File: src/rtl/spi_pkg.sv
// Shared types and constants for the SPI slave front-end.
//   spi_state_e : slave FSM states
//   OP_*        : RAM command opcodes carried in rx_data[ADDR_SIZE+1:ADDR_SIZE]
package spi_pkg;

  typedef enum logic [2:0] {
    IDLE,
    CHK_CMD,
    WRITE,
    READ_ADD,
    READ_DATA
  } spi_state_e;

  localparam logic [1:0] OP_WR_ADDR = 2'b00;
  localparam logic [1:0] OP_WR_DATA = 2'b01;
  localparam logic [1:0] OP_RD_ADDR = 2'b10;
  localparam logic [1:0] OP_RD_DATA = 2'b11;

endpackage

File: src/rtl/spi_piso_tx.sv
// Parallel-in serial-out transmitter driving MISO, MSB first.
//   clk, rst_n : clock, async active-low reset
//   load       : capture data and present its MSB on miso at this edge
//   abort      : drop any transmit in progress, miso low next edge
//   data       : word to transmit
//   miso       : registered serial output, low whenever not shifting
module spi_piso_tx #(
  parameter int unsigned WIDTH = 8
) (
  input  logic             clk,
  input  logic             rst_n,
  input  logic             load,
  input  logic             abort,
  input  logic [WIDTH-1:0] data,
  output logic             miso
);

  localparam int unsigned CntW = $clog2(WIDTH + 1);

  logic [WIDTH-1:0] sr_q, sr_d;
  logic [CntW-1:0]  left_q, left_d;
  logic             miso_q, miso_d;

  always_comb begin
    sr_d   = sr_q;
    left_d = left_q;
    miso_d = 1'b0;
    if (abort) begin
      left_d = '0;
    end else if (load) begin
      // MSB goes out immediately; the rest waits in the shift register.
      miso_d = data[WIDTH-1];
      sr_d   = data << 1;
      left_d = CntW'(WIDTH - 1);
    end else if (left_q != '0) begin
      miso_d = sr_q[WIDTH-1];
      sr_d   = sr_q << 1;
      left_d = left_q - 1'b1;
    end
  end

  always_ff @(posedge clk or negedge rst_n) begin
    if (!rst_n) begin
      sr_q   <= '0;
      left_q <= '0;
      miso_q <= 1'b0;
    end else begin
      sr_q   <= sr_d;
      left_q <= left_d;
      miso_q <= miso_d;
    end
  end

  assign miso = miso_q;

endmodule

File: src/rtl/spi_slave_fsm.sv
// SPI slave front-end for the SPI/RAM wrapper.
//   clk, rst_n : clock (all logic on posedge), async active-low reset
//   SS_n       : slave select, active low, frames a transaction
//   MOSI       : serial command/payload in, MSB first
//   MISO       : serial read data out, MSB first, registered
//   rx_data    : command word to RAM {opcode, payload}, held until next complete frame
//   rx_valid   : one-cycle strobe per complete frame
//   tx_data    : RAM read data
//   tx_valid   : RAM read data valid
module spi_slave_fsm
  import spi_pkg::*;
#(
  parameter int unsigned MEM_DEPTH = 256,
  localparam int unsigned ADDR_SIZE = $clog2(MEM_DEPTH)
) (
  input  logic                 clk,
  input  logic                 rst_n,
  input  logic                 SS_n,
  input  logic                 MOSI,
  output logic                 MISO,
  output logic [ADDR_SIZE+1:0] rx_data,
  output logic                 rx_valid,
  input  logic [ADDR_SIZE-1:0] tx_data,
  input  logic                 tx_valid
);

  localparam int unsigned FrameW = ADDR_SIZE + 2;
  localparam int unsigned CntW   = $clog2(ADDR_SIZE + 3);
  localparam logic [CntW-1:0] CntLast = CntW'(FrameW - 1);
  localparam logic [CntW-1:0] CntFull = CntW'(FrameW);

  spi_state_e          state_q, state_d;
  logic [CntW-1:0]     cnt_q, cnt_d;
  // Last payload bit comes straight from MOSI, so only FrameW-1 bits are stored.
  logic [FrameW-2:0]   shift_q, shift_d;
  logic [FrameW-1:0]   rx_data_q, rx_data_d;
  logic                rx_valid_q, rx_valid_d;
  logic                rd_addr_seen_q, rd_addr_seen_d;
  // Set once read data has been loaded in this frame; later tx_valid is ignored.
  logic                tx_busy_q, tx_busy_d;
  logic                tx_load;

  always_comb begin
    state_d        = state_q;
    cnt_d          = cnt_q;
    shift_d        = shift_q;
    rx_data_d      = rx_data_q;
    rx_valid_d     = 1'b0;
    rd_addr_seen_d = rd_addr_seen_q;
    tx_busy_d      = tx_busy_q;
    tx_load        = 1'b0;

    if (SS_n) begin
      state_d   = IDLE;
      cnt_d     = '0;
      tx_busy_d = 1'b0;
    end else begin
      unique case (state_q)
        IDLE: begin
          state_d = CHK_CMD;
          cnt_d   = '0;
        end
        CHK_CMD: begin
          if (!MOSI)               state_d = WRITE;
          else if (rd_addr_seen_q) state_d = READ_DATA;
          else                     state_d = READ_ADD;
        end
        WRITE, READ_ADD, READ_DATA: begin
          if (cnt_q != CntFull) begin
            shift_d = {shift_q[FrameW-3:0], MOSI};
            cnt_d   = cnt_q + 1'b1;
            if (cnt_q == CntLast) begin
              rx_data_d  = {shift_q, MOSI};
              rx_valid_d = 1'b1;
              if (state_q == READ_ADD)  rd_addr_seen_d = 1'b1;
              if (state_q == READ_DATA) rd_addr_seen_d = 1'b0;
            end
          end else if (state_q == READ_DATA && tx_valid && !tx_busy_q) begin
            tx_load   = 1'b1;
            tx_busy_d = 1'b1;
          end
        end
        default: state_d = IDLE;
      endcase
    end
  end

  always_ff @(posedge clk or negedge rst_n) begin
    if (!rst_n) begin
      state_q        <= IDLE;
      cnt_q          <= '0;
      shift_q        <= '0;
      rx_data_q      <= '0;
      rx_valid_q     <= 1'b0;
      rd_addr_seen_q <= 1'b0;
      tx_busy_q      <= 1'b0;
    end else begin
      state_q        <= state_d;
      cnt_q          <= cnt_d;
      shift_q        <= shift_d;
      rx_data_q      <= rx_data_d;
      rx_valid_q     <= rx_valid_d;
      rd_addr_seen_q <= rd_addr_seen_d;
      tx_busy_q      <= tx_busy_d;
    end
  end

  assign rx_data  = rx_data_q;
  assign rx_valid = rx_valid_q;

  spi_piso_tx #(
    .WIDTH(ADDR_SIZE)
  ) u_piso_tx (
    .clk  (clk),
    .rst_n(rst_n),
    .load (tx_load),
    .abort(SS_n),
    .data (tx_data),
    .miso (MISO)
  );

endmodule

File: config.mk
export PLATFORM = asap7
export DESIGN_NAME = spi_slave_fsm
export DESIGN_NICKNAME = d
export VERILOG_FILES = /design/src/rtl/spi_pkg.sv /design/src/rtl/spi_piso_tx.sv /design/src/rtl/spi_slave_fsm.sv
export SDC_FILE = /design/constraint.sdc
export NUM_CORES = 1
export LEC_CHECK = 0
export ABC_CLOCK_PERIOD_IN_PS = 230
export BUFFER_PORTS_ARGS = -buffer_cell BUFx2_ASAP7_75t_R
export CORE_MARGIN = 1.5
export CORE_UTILIZATION = 35
export CORNER = BC
export CTS_BUF_LIST = BUFx2_ASAP7_75t_R BUFx4_ASAP7_75t_R BUFx8_ASAP7_75t_R
export DETAILED_ROUTE_END_ITERATION = 8
export HOLD_SLACK_MARGIN = 15.0
export SYNTH_ARGS = -nofsm -noshare
export SYNTH_HDL_FRONTEND = slang
export SYNTH_SLANG_ARGS = --single-unit
File: constraint.sdc
# times in ps, capacitances in fF
create_clock -name clk -period 230 [get_ports clk]
set_clock_uncertainty 5 [all_clocks]
set_input_delay 46 -clock clk [delete_from_list [all_inputs] [get_ports clk]]
set_output_delay 46 -clock clk [all_outputs]
set_load 5 [all_outputs]
Word level (Yosys, flattened, before mapping)
Cells that the tools add are included.
{"block": "totals", "register_bits": 42, "latchBits": 0, "mem_bits_rw": 0, "rom_bits": 0, "in_bits": 13, "output_inout_bits": 12, "word_cells": 69, "memories": 0}
{"block": "classes", "add_sub_neg": 2, "multipliers": 0, "div_mod_pow": 0, "n_lt_le_gt_ge": 0, "eq_ne": 9, "shifts": 0, "mux": 29, "n_bitwise": 1, "reduce_logical": 18}
{"op": "two-way mux 4 bit", "count": 5}
{"op": "two-way mux 1 bit", "count": 17}
{"op": "two-way mux 8 bit", "count": 2}
{"op": "two-way mux 3 bit", "count": 3}
{"op": "one-hot mux 3 bit (3 select lines)", "count": 1}
{"op": "one-hot mux 4 bit (2 select lines)", "count": 1}
{"op": "nonzero test 2 bit", "count": 4}
{"op": "== test 3 x 2 -> 1 bit (second input constant)", "count": 2}
{"op": "AND reduction 3 bit", "count": 2}
{"op": "nonzero test 3 bit", "count": 2}
{"op": "AND reduction 5 bit", "count": 1}
{"op": "adder 4 x 1 -> 4 bit (second input constant)", "count": 1}
{"op": "== test 4 bit (second input constant)", "count": 1}
{"op": "inequality test 2 bit (second input constant)", "count": 2}
{"op": "inequality test 4 bit (second input constant)", "count": 1}
{"op": "AND reduction 2 bit", "count": 2}
{"op": "AND reduction 4 bit", "count": 1}
{"op": "nonzero test 4 bit", "count": 1}
{"op": "subtractor 4 x 1 -> 4 bit (second input constant)", "count": 1}
{"op": "== test 3 x 1 -> 1 bit (second input constant)", "count": 1}
{"op": "== test 3 bit (second input constant)", "count": 1}
{"op": "zero test 3 bit", "count": 1}
{"op": "inequality test 3 bit (second input constant)", "count": 1}
{"op": "OR reduction 3 bit", "count": 1}
{"op": "other kinds (3)", "count": 4}

Logic depth before layout (Yosys ltp)
Gate-level depths: netlist of the first run.
{"block": "depth", "depth_word": 9, "depth_mapped": 8}

Cells and area by module
Synthesis of the first run repeated with hierarchy kept, for this count alone.
{"block": "hier_totals", "hier_cells": 185, "area_unflattened_um2": 30.254}
{"mod": "spi_slave_fsm", "n_inst": 1, "cells_each": 131, "area_each_um2": 20.529}
{"mod": "spi_piso_tx", "n_inst": 1, "cells_each": 54, "area_each_um2": 9.725}

Worst setup path before layout of the first run
OpenSTA, ideal clock, no wires.
{"block": "synth_path", "path_type": "reg-to-reg", "start": "register state_q[0]", "end": "register rd_addr_seen_q", "setup_time_ps": 14.8, "arrival_time_ps": 175.5, "required_ps": 210.2, "path_slack_ps": 34.6, "stages_incl_launch_ff": 9, "n_path_buf": 1, "synth_period_minus_slack_ps": 195.4, "cell_sequence": "DFFASRHQNx1 -> AND2x4 -> AND2x4 -> OA21x2 -> NAND2x2 -> INVx3 -> BUFx12f -> NAND2x1 -> AO32x2"}
{"block": "synth_via", "elab_chain_cells": 3, "word_cells_on_any_way": 7, "cone_classes": "eq/ne: 3; mux: 1; reduce/logical: 3"}
{"element": "start, declared", "line": "spi_slave_fsm.sv:32", "text": "spi_state_e state_q, state_d;"}
{"element": "start signal, assigned", "line": "spi_slave_fsm.sv:98", "text": "state_q <= state_d;"}
{"element": "== test 3 x 2 -> 1 bit (tied with other cells)", "line": "spi_slave_fsm.sv:58, spi_slave_fsm.sv:75"}
{"element": "OR reduction 3 bit / nonzero test 2 bit (equally long branches)"}
{"element": "AND reduction 5 bit (no line)"}
{"element": "end signal, assigned", "line": "spi_slave_fsm.sv:103", "text": "rd_addr_seen_q <= rd_addr_seen_d;"}
{"element": "end, declared", "line": "spi_slave_fsm.sv:38", "text": "logic rd_addr_seen_q, rd_addr_seen_d;"}
Parallel ways exist; a longest one is shown, timed or not.
A chain may end at the register's enable or synchronous reset.

Final worst setup path of the first run
{"block": "layout_path", "start": "register cnt_q[2]", "end": "register shift_q[2]"}
{"block": "layout_via", "elab_chain_cells": 2}
{"element": "start, declared", "line": "spi_slave_fsm.sv:33", "text": "logic [CntW-1:0] cnt_q, cnt_d;"}
{"element": "start signal, assigned", "line": "spi_slave_fsm.sv:99", "text": "cnt_q <= cnt_d;"}
{"element": "inequality test 4 bit", "line": "spi_slave_fsm.sv:69", "text": "if (cnt_q != CntFull) begin"}
{"element": "AND reduction 3 bit (no line)"}
{"element": "end signal, assigned", "line": "spi_slave_fsm.sv:100", "text": "shift_q <= shift_d;"}
{"element": "end, declared", "line": "spi_slave_fsm.sv:35", "text": "logic [FrameW-2:0] shift_q, shift_d;"}
Every way passes these cells.

==> metrics.txt, run 1 <==
via count 1871; Root Buffer BUFx2; port bufs 24; minimum clock period 208 ps; Pleak roughly 18 nW; final cycle utilization of the critical path between 90% and 100%; router iterations before antenna repair 3; critical path capture point type flip-flop; Setup Viol. Count Final 0; Synth cell types 34; average vias per placed instance 5.72; Mapped Avg Cell Area 0.162 sq um; Max Cap Viol 0; relative slew slack 55.3%; pin count of the biggest net entering global routing 42; Worst setup SP type flip-flop; global-route wire length before repair 812 um; Final nets between 200 and 300; clock buffer depth 2; Fin. Hold Viols 0; Hold Path Class in2async; Worst EP arrival 230 ps; die area ~150 sq um; CTS tree done; RSZ-0062 raised after global routing no; Skew-Pair Late Insertion Delay 40 ps; Initial Util 36.5%; setup TNS 0 ps; Max Fclk 4.80 GHz; Core Area 82.3 sq um; maximum VDD drop 0.00406 V; share of cells above drive strength 1 33.3%; Synth top area share approximately half; relative area change from synthesis to final layout 19.8%; Post-Layout Cell Count 327; most frequent cells in the layout DFFASRHQNx1 (41), TIEHIx1 (41), BUFx2 (38), AO21x1 (21), INVx1 (19); Cells after DPL 310; Routed WL ~470 um; # diodes 0; dominant cells by area after synthesis DFFASRHQNx1 (52%), AO21x1 (6.1%), OA21x2 (5.4%); number of global-route vias before repair 1845; Routed wire per std cell approximately 1.4 um; register bit total from synthesis 41; Post-Syn Area 30.0 sq um; Worst EP required 251 ps; R2R setup slack 22 ps; status completed; Routed Antenna Nets 0; crit path kind reg2reg; CTS Buf Count 5; clock sink total a little over 40; Placed Area 34.7 sq um; DP Wirelength roughly 350 um; register area share after synthesis 51.8%; post-synth top area cell DFFASRHQNx1; die width 12.3 um; clock-pin slew on the worst setup and hold paths 28 ps; Die Y between 10 and 15 um; fin util 43.7%; GRT overflow 0; H-tree Lvls 2; Final Max Tran Viols 0; DRT iter0 DRCs 50; worst slew pin tran 143 ps; FP Rows 33; Post-Syn Instances 185; GRT Overall Usage 4.10%; GPL Wtd Cong 0.511; Ports 25; PwrDens 12500 mW/mm^2; post-route design area approximately 36 sq um; YS warnings 1; CP Max Fanout 13; DR DRC count 0
-- critical path: stages (launching register included) --
cell and delay (ps):
DFFASRHQNx1 57, INVx2 12, OR4x1 37, OA211x2 49, AND2x4 23, AOI21x1 8
-- flip-flops by register name, indices dropped and copies added (netlist names) --
name	flops
rx_data	10
u_piso_tx.left_q	4
tx_busy_q	1
shift_q	9
u_piso_tx.miso	1
cnt_q	4
u_piso_tx.sr_q	7
rd_addr_seen_q	1
rx_valid	1
state_q	3
-- logic make-up after synthesis --
| kind of cell | Yosys count | synth area share (%) |
|---|---|---|
| and+or+nand+nor | 50 | 18.4 |
| other | 1 | 0.146 |
| buffers and inverters | 31 | 6.85 |
| DFF | 41 | 51.8 |
| xor gates and xnor gates | 1 | 0.534 |
| AOI/OAI and AO/OA | 61 | 22.3 |
-- cell usage after synthesis (all sizes together) --
| cell | n |
|---|---|
| OAI21 | 1 |
| OA21 | 16 |
| NAND3 | 1 |
| AND2 | 14 |
| OA211 | 3 |
| INV | 24 |
| OR2 | 1 |
| TIEHI | 1 |
| AND3 | 4 |
| NOR3 | 1 |
| OR3 | 1 |
| AOI221 | 1 |
| AO32 | 1 |
| NAND2 | 14 |
| AND4 | 5 |
| AO21 | 22 |
| AOI211 | 6 |
| OR4 | 1 |
| AOI21 | 11 |
| BUF | 7 |
| DFFASRHQN | 41 |
| NOR2 | 5 |
| AND5 | 1 |
| XNOR2 | 1 |
| OR5 | 2 |
-- per-layer routing --
metal  global-route usage [%]  vias up  wire length, um  part of all wire (%)
M4                       1.49       23               30                   6.4
M1                          -      733                -                     -
M7                          0        -                0                     0
M5                       1.75        0               27                   5.8
M2                       8.88     1042              183                    39
M6                          0        0                0                     0
M3                       7.96       73              227                    48
-- area by class of cell --
class	count	area, sq um
fillers	447	46.3
flip-flops and latches	41	15.5
multi-input cells	112	12.4
repair buffers	35	2.58
well taps	66	1.92
tie cells	41	1.79
inverters	24	1.17
clock buffers	5	0.365
clock inverters	3	0.204
-- per-stage QoR --
step	hold WS [ps]	total power, mW	setup slack [ps]
finish	17.1	0.450	21.5
floorplan	24.1	0.309	34.6
global placement	35.7	0.325	28.4
detailed placement	36.2	0.326	27.5
CTS	19.4	0.454	23.3
global route	20.0	0.466	17.2
-- what timing repair did --
action	in CTS	in global routing
resized for setup	0	0
hold buffers	9	0
endpoints found under the hold margin	9	0
setup buffers	0	0
-- where the power goes --
group          internal (mW)  switching, mW
Clock                 0.0355         0.0921
Sequential             0.220         0.0301
Combinational         0.0336         0.0379
-- path summary, 6_finish.rpt --
path | start | to | cells after the start
max | cnt_q[2]$_DFFE_PN0P_ | shift_q[2]$_DFFE_PN0P_ | 5
min in group clk | MOSI | shift_q[0]$_DFFE_PN0P_ | 2
min reg2reg | shift_q[8]$_DFFE_PN0P_ | shift_q[8]$_DFFE_PN0P_ | 1
min | rst_n | rx_data[1]$_DFFE_PN0P_ | 1
max reg2reg | cnt_q[2]$_DFFE_PN0P_ | shift_q[2]$_DFFE_PN0P_ | 5
max in group asynchronous | rst_n | u_piso_tx.sr_q[1]$_DFFE_PN0P_ | 1
Power figures use the tool's default switching activity.
==> inputs of run 2 (changes only) <==
--- a/config.mk
+++ b/config.mk
@@ -7,6 +7,7 @@
 export LEC_CHECK = 0
 export ABC_CLOCK_PERIOD_IN_PS = 230
 export BUFFER_PORTS_ARGS = -buffer_cell BUFx2_ASAP7_75t_R
+export CORE_ASPECT_RATIO = 1.1
 export CORE_MARGIN = 1.5
 export CORE_UTILIZATION = 35
 export CORNER = BC
==> metrics.txt, run 2 (synthesis gave the netlist of run 1 again) <==
GRT Overall Usage 4.04%; die area ~150 sq um; Max Fclk 4.81 GHz; Setup Viol. Count Final 0; Skew-Pair Late Insertion Delay 39 ps; GRT overflow 0; Max Cap Viol 0; CP Max Fanout 21; Worst setup SP type flip-flop; Top delay family on crit path flip-flops; Routed WL between 400 and 500 um; relative area change from synthesis to final layout 20.5%; RSZ-0062 raised after global routing no; H-tree Lvls 2; setup TNS 0 ps; GPL Wtd Cong about 0.51; CP max-delay cell DFFASRHQNx1; Pleak 17.8 nW; share of cells above drive strength 1 between 30 and 40%; clock-pin slew on the worst setup and hold paths approximately 28 ps; crit path kind reg2reg; Worst EP required 252 ps; most frequent cells in the layout DFFASRHQNx1 (41), TIEHIx1 (41), BUFx2 (39), AO21x1 (21), INVx1 (19); status completed; port bufs 24; worst slew pin tran around 140 ps; DP Wirelength between 300 and 400 um; Core Area about 83 sq um; Final nets between 200 and 300; cells along the critical path INVx1 -> AND2x4 -> OA21x2 -> NAND2x2 -> INVx3 -> NAND2x1 -> OA21x2; Hold Path Class in2async; Routed Antenna Nets 0; number of global-route vias before repair 1791; router iterations before antenna repair 2; # diodes 0; FP Rows 35; CP dominant cell by count OA21x2; Cells after DPL 314; Final Max Tran Viols 0; pin count of the biggest net entering global routing 42; CTS Buf Count 5; Ports 25; Worst EP arrival between 200 and 250 ps; max reg flops 10; Post-Layout Cell Count 331; critical path capture point type flip-flop; die width about 12 um; Routed wire per std cell 1.44 um; clock sink total 41; DRT iter0 DRCs 83; average vias per placed instance 5.59; maximum VDD drop approximately 0.004 V; clock buffer depth 2; global-route wire length before repair 798 um; slowest stage delay, CP 58 ps; Initial Util 36.1%; Fin. Hold Viols 0; fin util 43.5%; via count around 1800; minimum clock period 208 ps; WHS 17.8 ps; DR DRC count 0; final cycle utilization of the critical path 90.4%; PwrDens 12900 mW/mm^2; Total Power approximately 0.47 mW; relative slew slack between 50% and 60%; Root Buffer BUFx2; CTS tree done; Die Y 12.7 um; CP bufs+invs 2
-- run 2: cell types whose count changed in the layout (fill, tap and decap cells not counted) --
cell	before	now
BUFx2	38	39
INVx2	5	3
BUFx8	0	1
INVx4	2	1
INVx3	1	2
-- run 2: where the power goes --
part           switching, mW  internal, mW
registers             0.0312         0.220
logic                 0.0380        0.0336
clock network         0.0877        0.0570
total                  0.157         0.311
-- run 2: final timing paths --
path	depth (start not counted)	start	end	slack [ps]
max	7	state_q[2]$_DFFE_PN0P_	rx_data[8]$_DFFE_PN0P_	22
min	1	rst_n	rx_data[4]$_DFFE_PN0P_	18
max reg2reg	7	state_q[2]$_DFFE_PN0P_	rx_data[8]$_DFFE_PN0P_	22
min reg2reg	1	shift_q[8]$_DFFE_PN0P_	shift_q[8]$_DFFE_PN0P_	36
max in group asynchronous	1	rst_n	tx_busy_q$_DFFE_PN0P_	165
min in group clk	2	MOSI	shift_q[0]$_DFFE_PN0P_	21
-- run 2: through the flow --
stage,instance area [sq um],worst slack (ps)
2_1_floorplan,31.8,34.6
3_3_place_gp,34.8,24.9
3_5_place_dp,34.8,24.8
4_1_cts,36.2,19.8
5_1_grt,36.2,11.9
6_report,36.2,22.1
-- run 2: metal layers --
metal / wire [um] / vias up / share of wire, % / GRT usage [%]
M1: - / 733 / - / -
M7: 0 / - / 0 / 0
M4: 19 / 20 / 4.0 / 1.10
M3: 236 / 57 / 49 / 8.09
M6: 0 / 0 / 0 / 0
M5: 22 / 0 / 4.6 / 1.78
M2: 199 / 1039 / 42 / 8.80
-- run 2: final cells by class --
cell class / instances / area, sq um
Multi-Input combinational cell: 112 / 12.4
Tie cell: 41 / 1.79
Clock buffer: 7 / 0.612
Clock inverter: 1 / 0.0729
Inverter: 24 / 1.17
Fill cell: 437 / 47.0
Tap cell: 70 / 2.04
Timing Repair Buffer: 35 / 2.58
Sequential cell: 41 / 15.5
-- run 2: worst reg2reg max path: stages, from the launching register on --
cell and delay (ps):
DFFASRHQNx1 58, INVx1 16, AND2x4 20, OA21x2 26, NAND2x2 16, INVx3 20
NAND2x1 19, OA21x2 17
-- run 2: timing repair --
action | CTS | global route
hold buffers | 9 | 0
endpoints found under the hold margin | 9 | 0
gates resized for setup | 0 | 0
setup buffers | 0 | 0
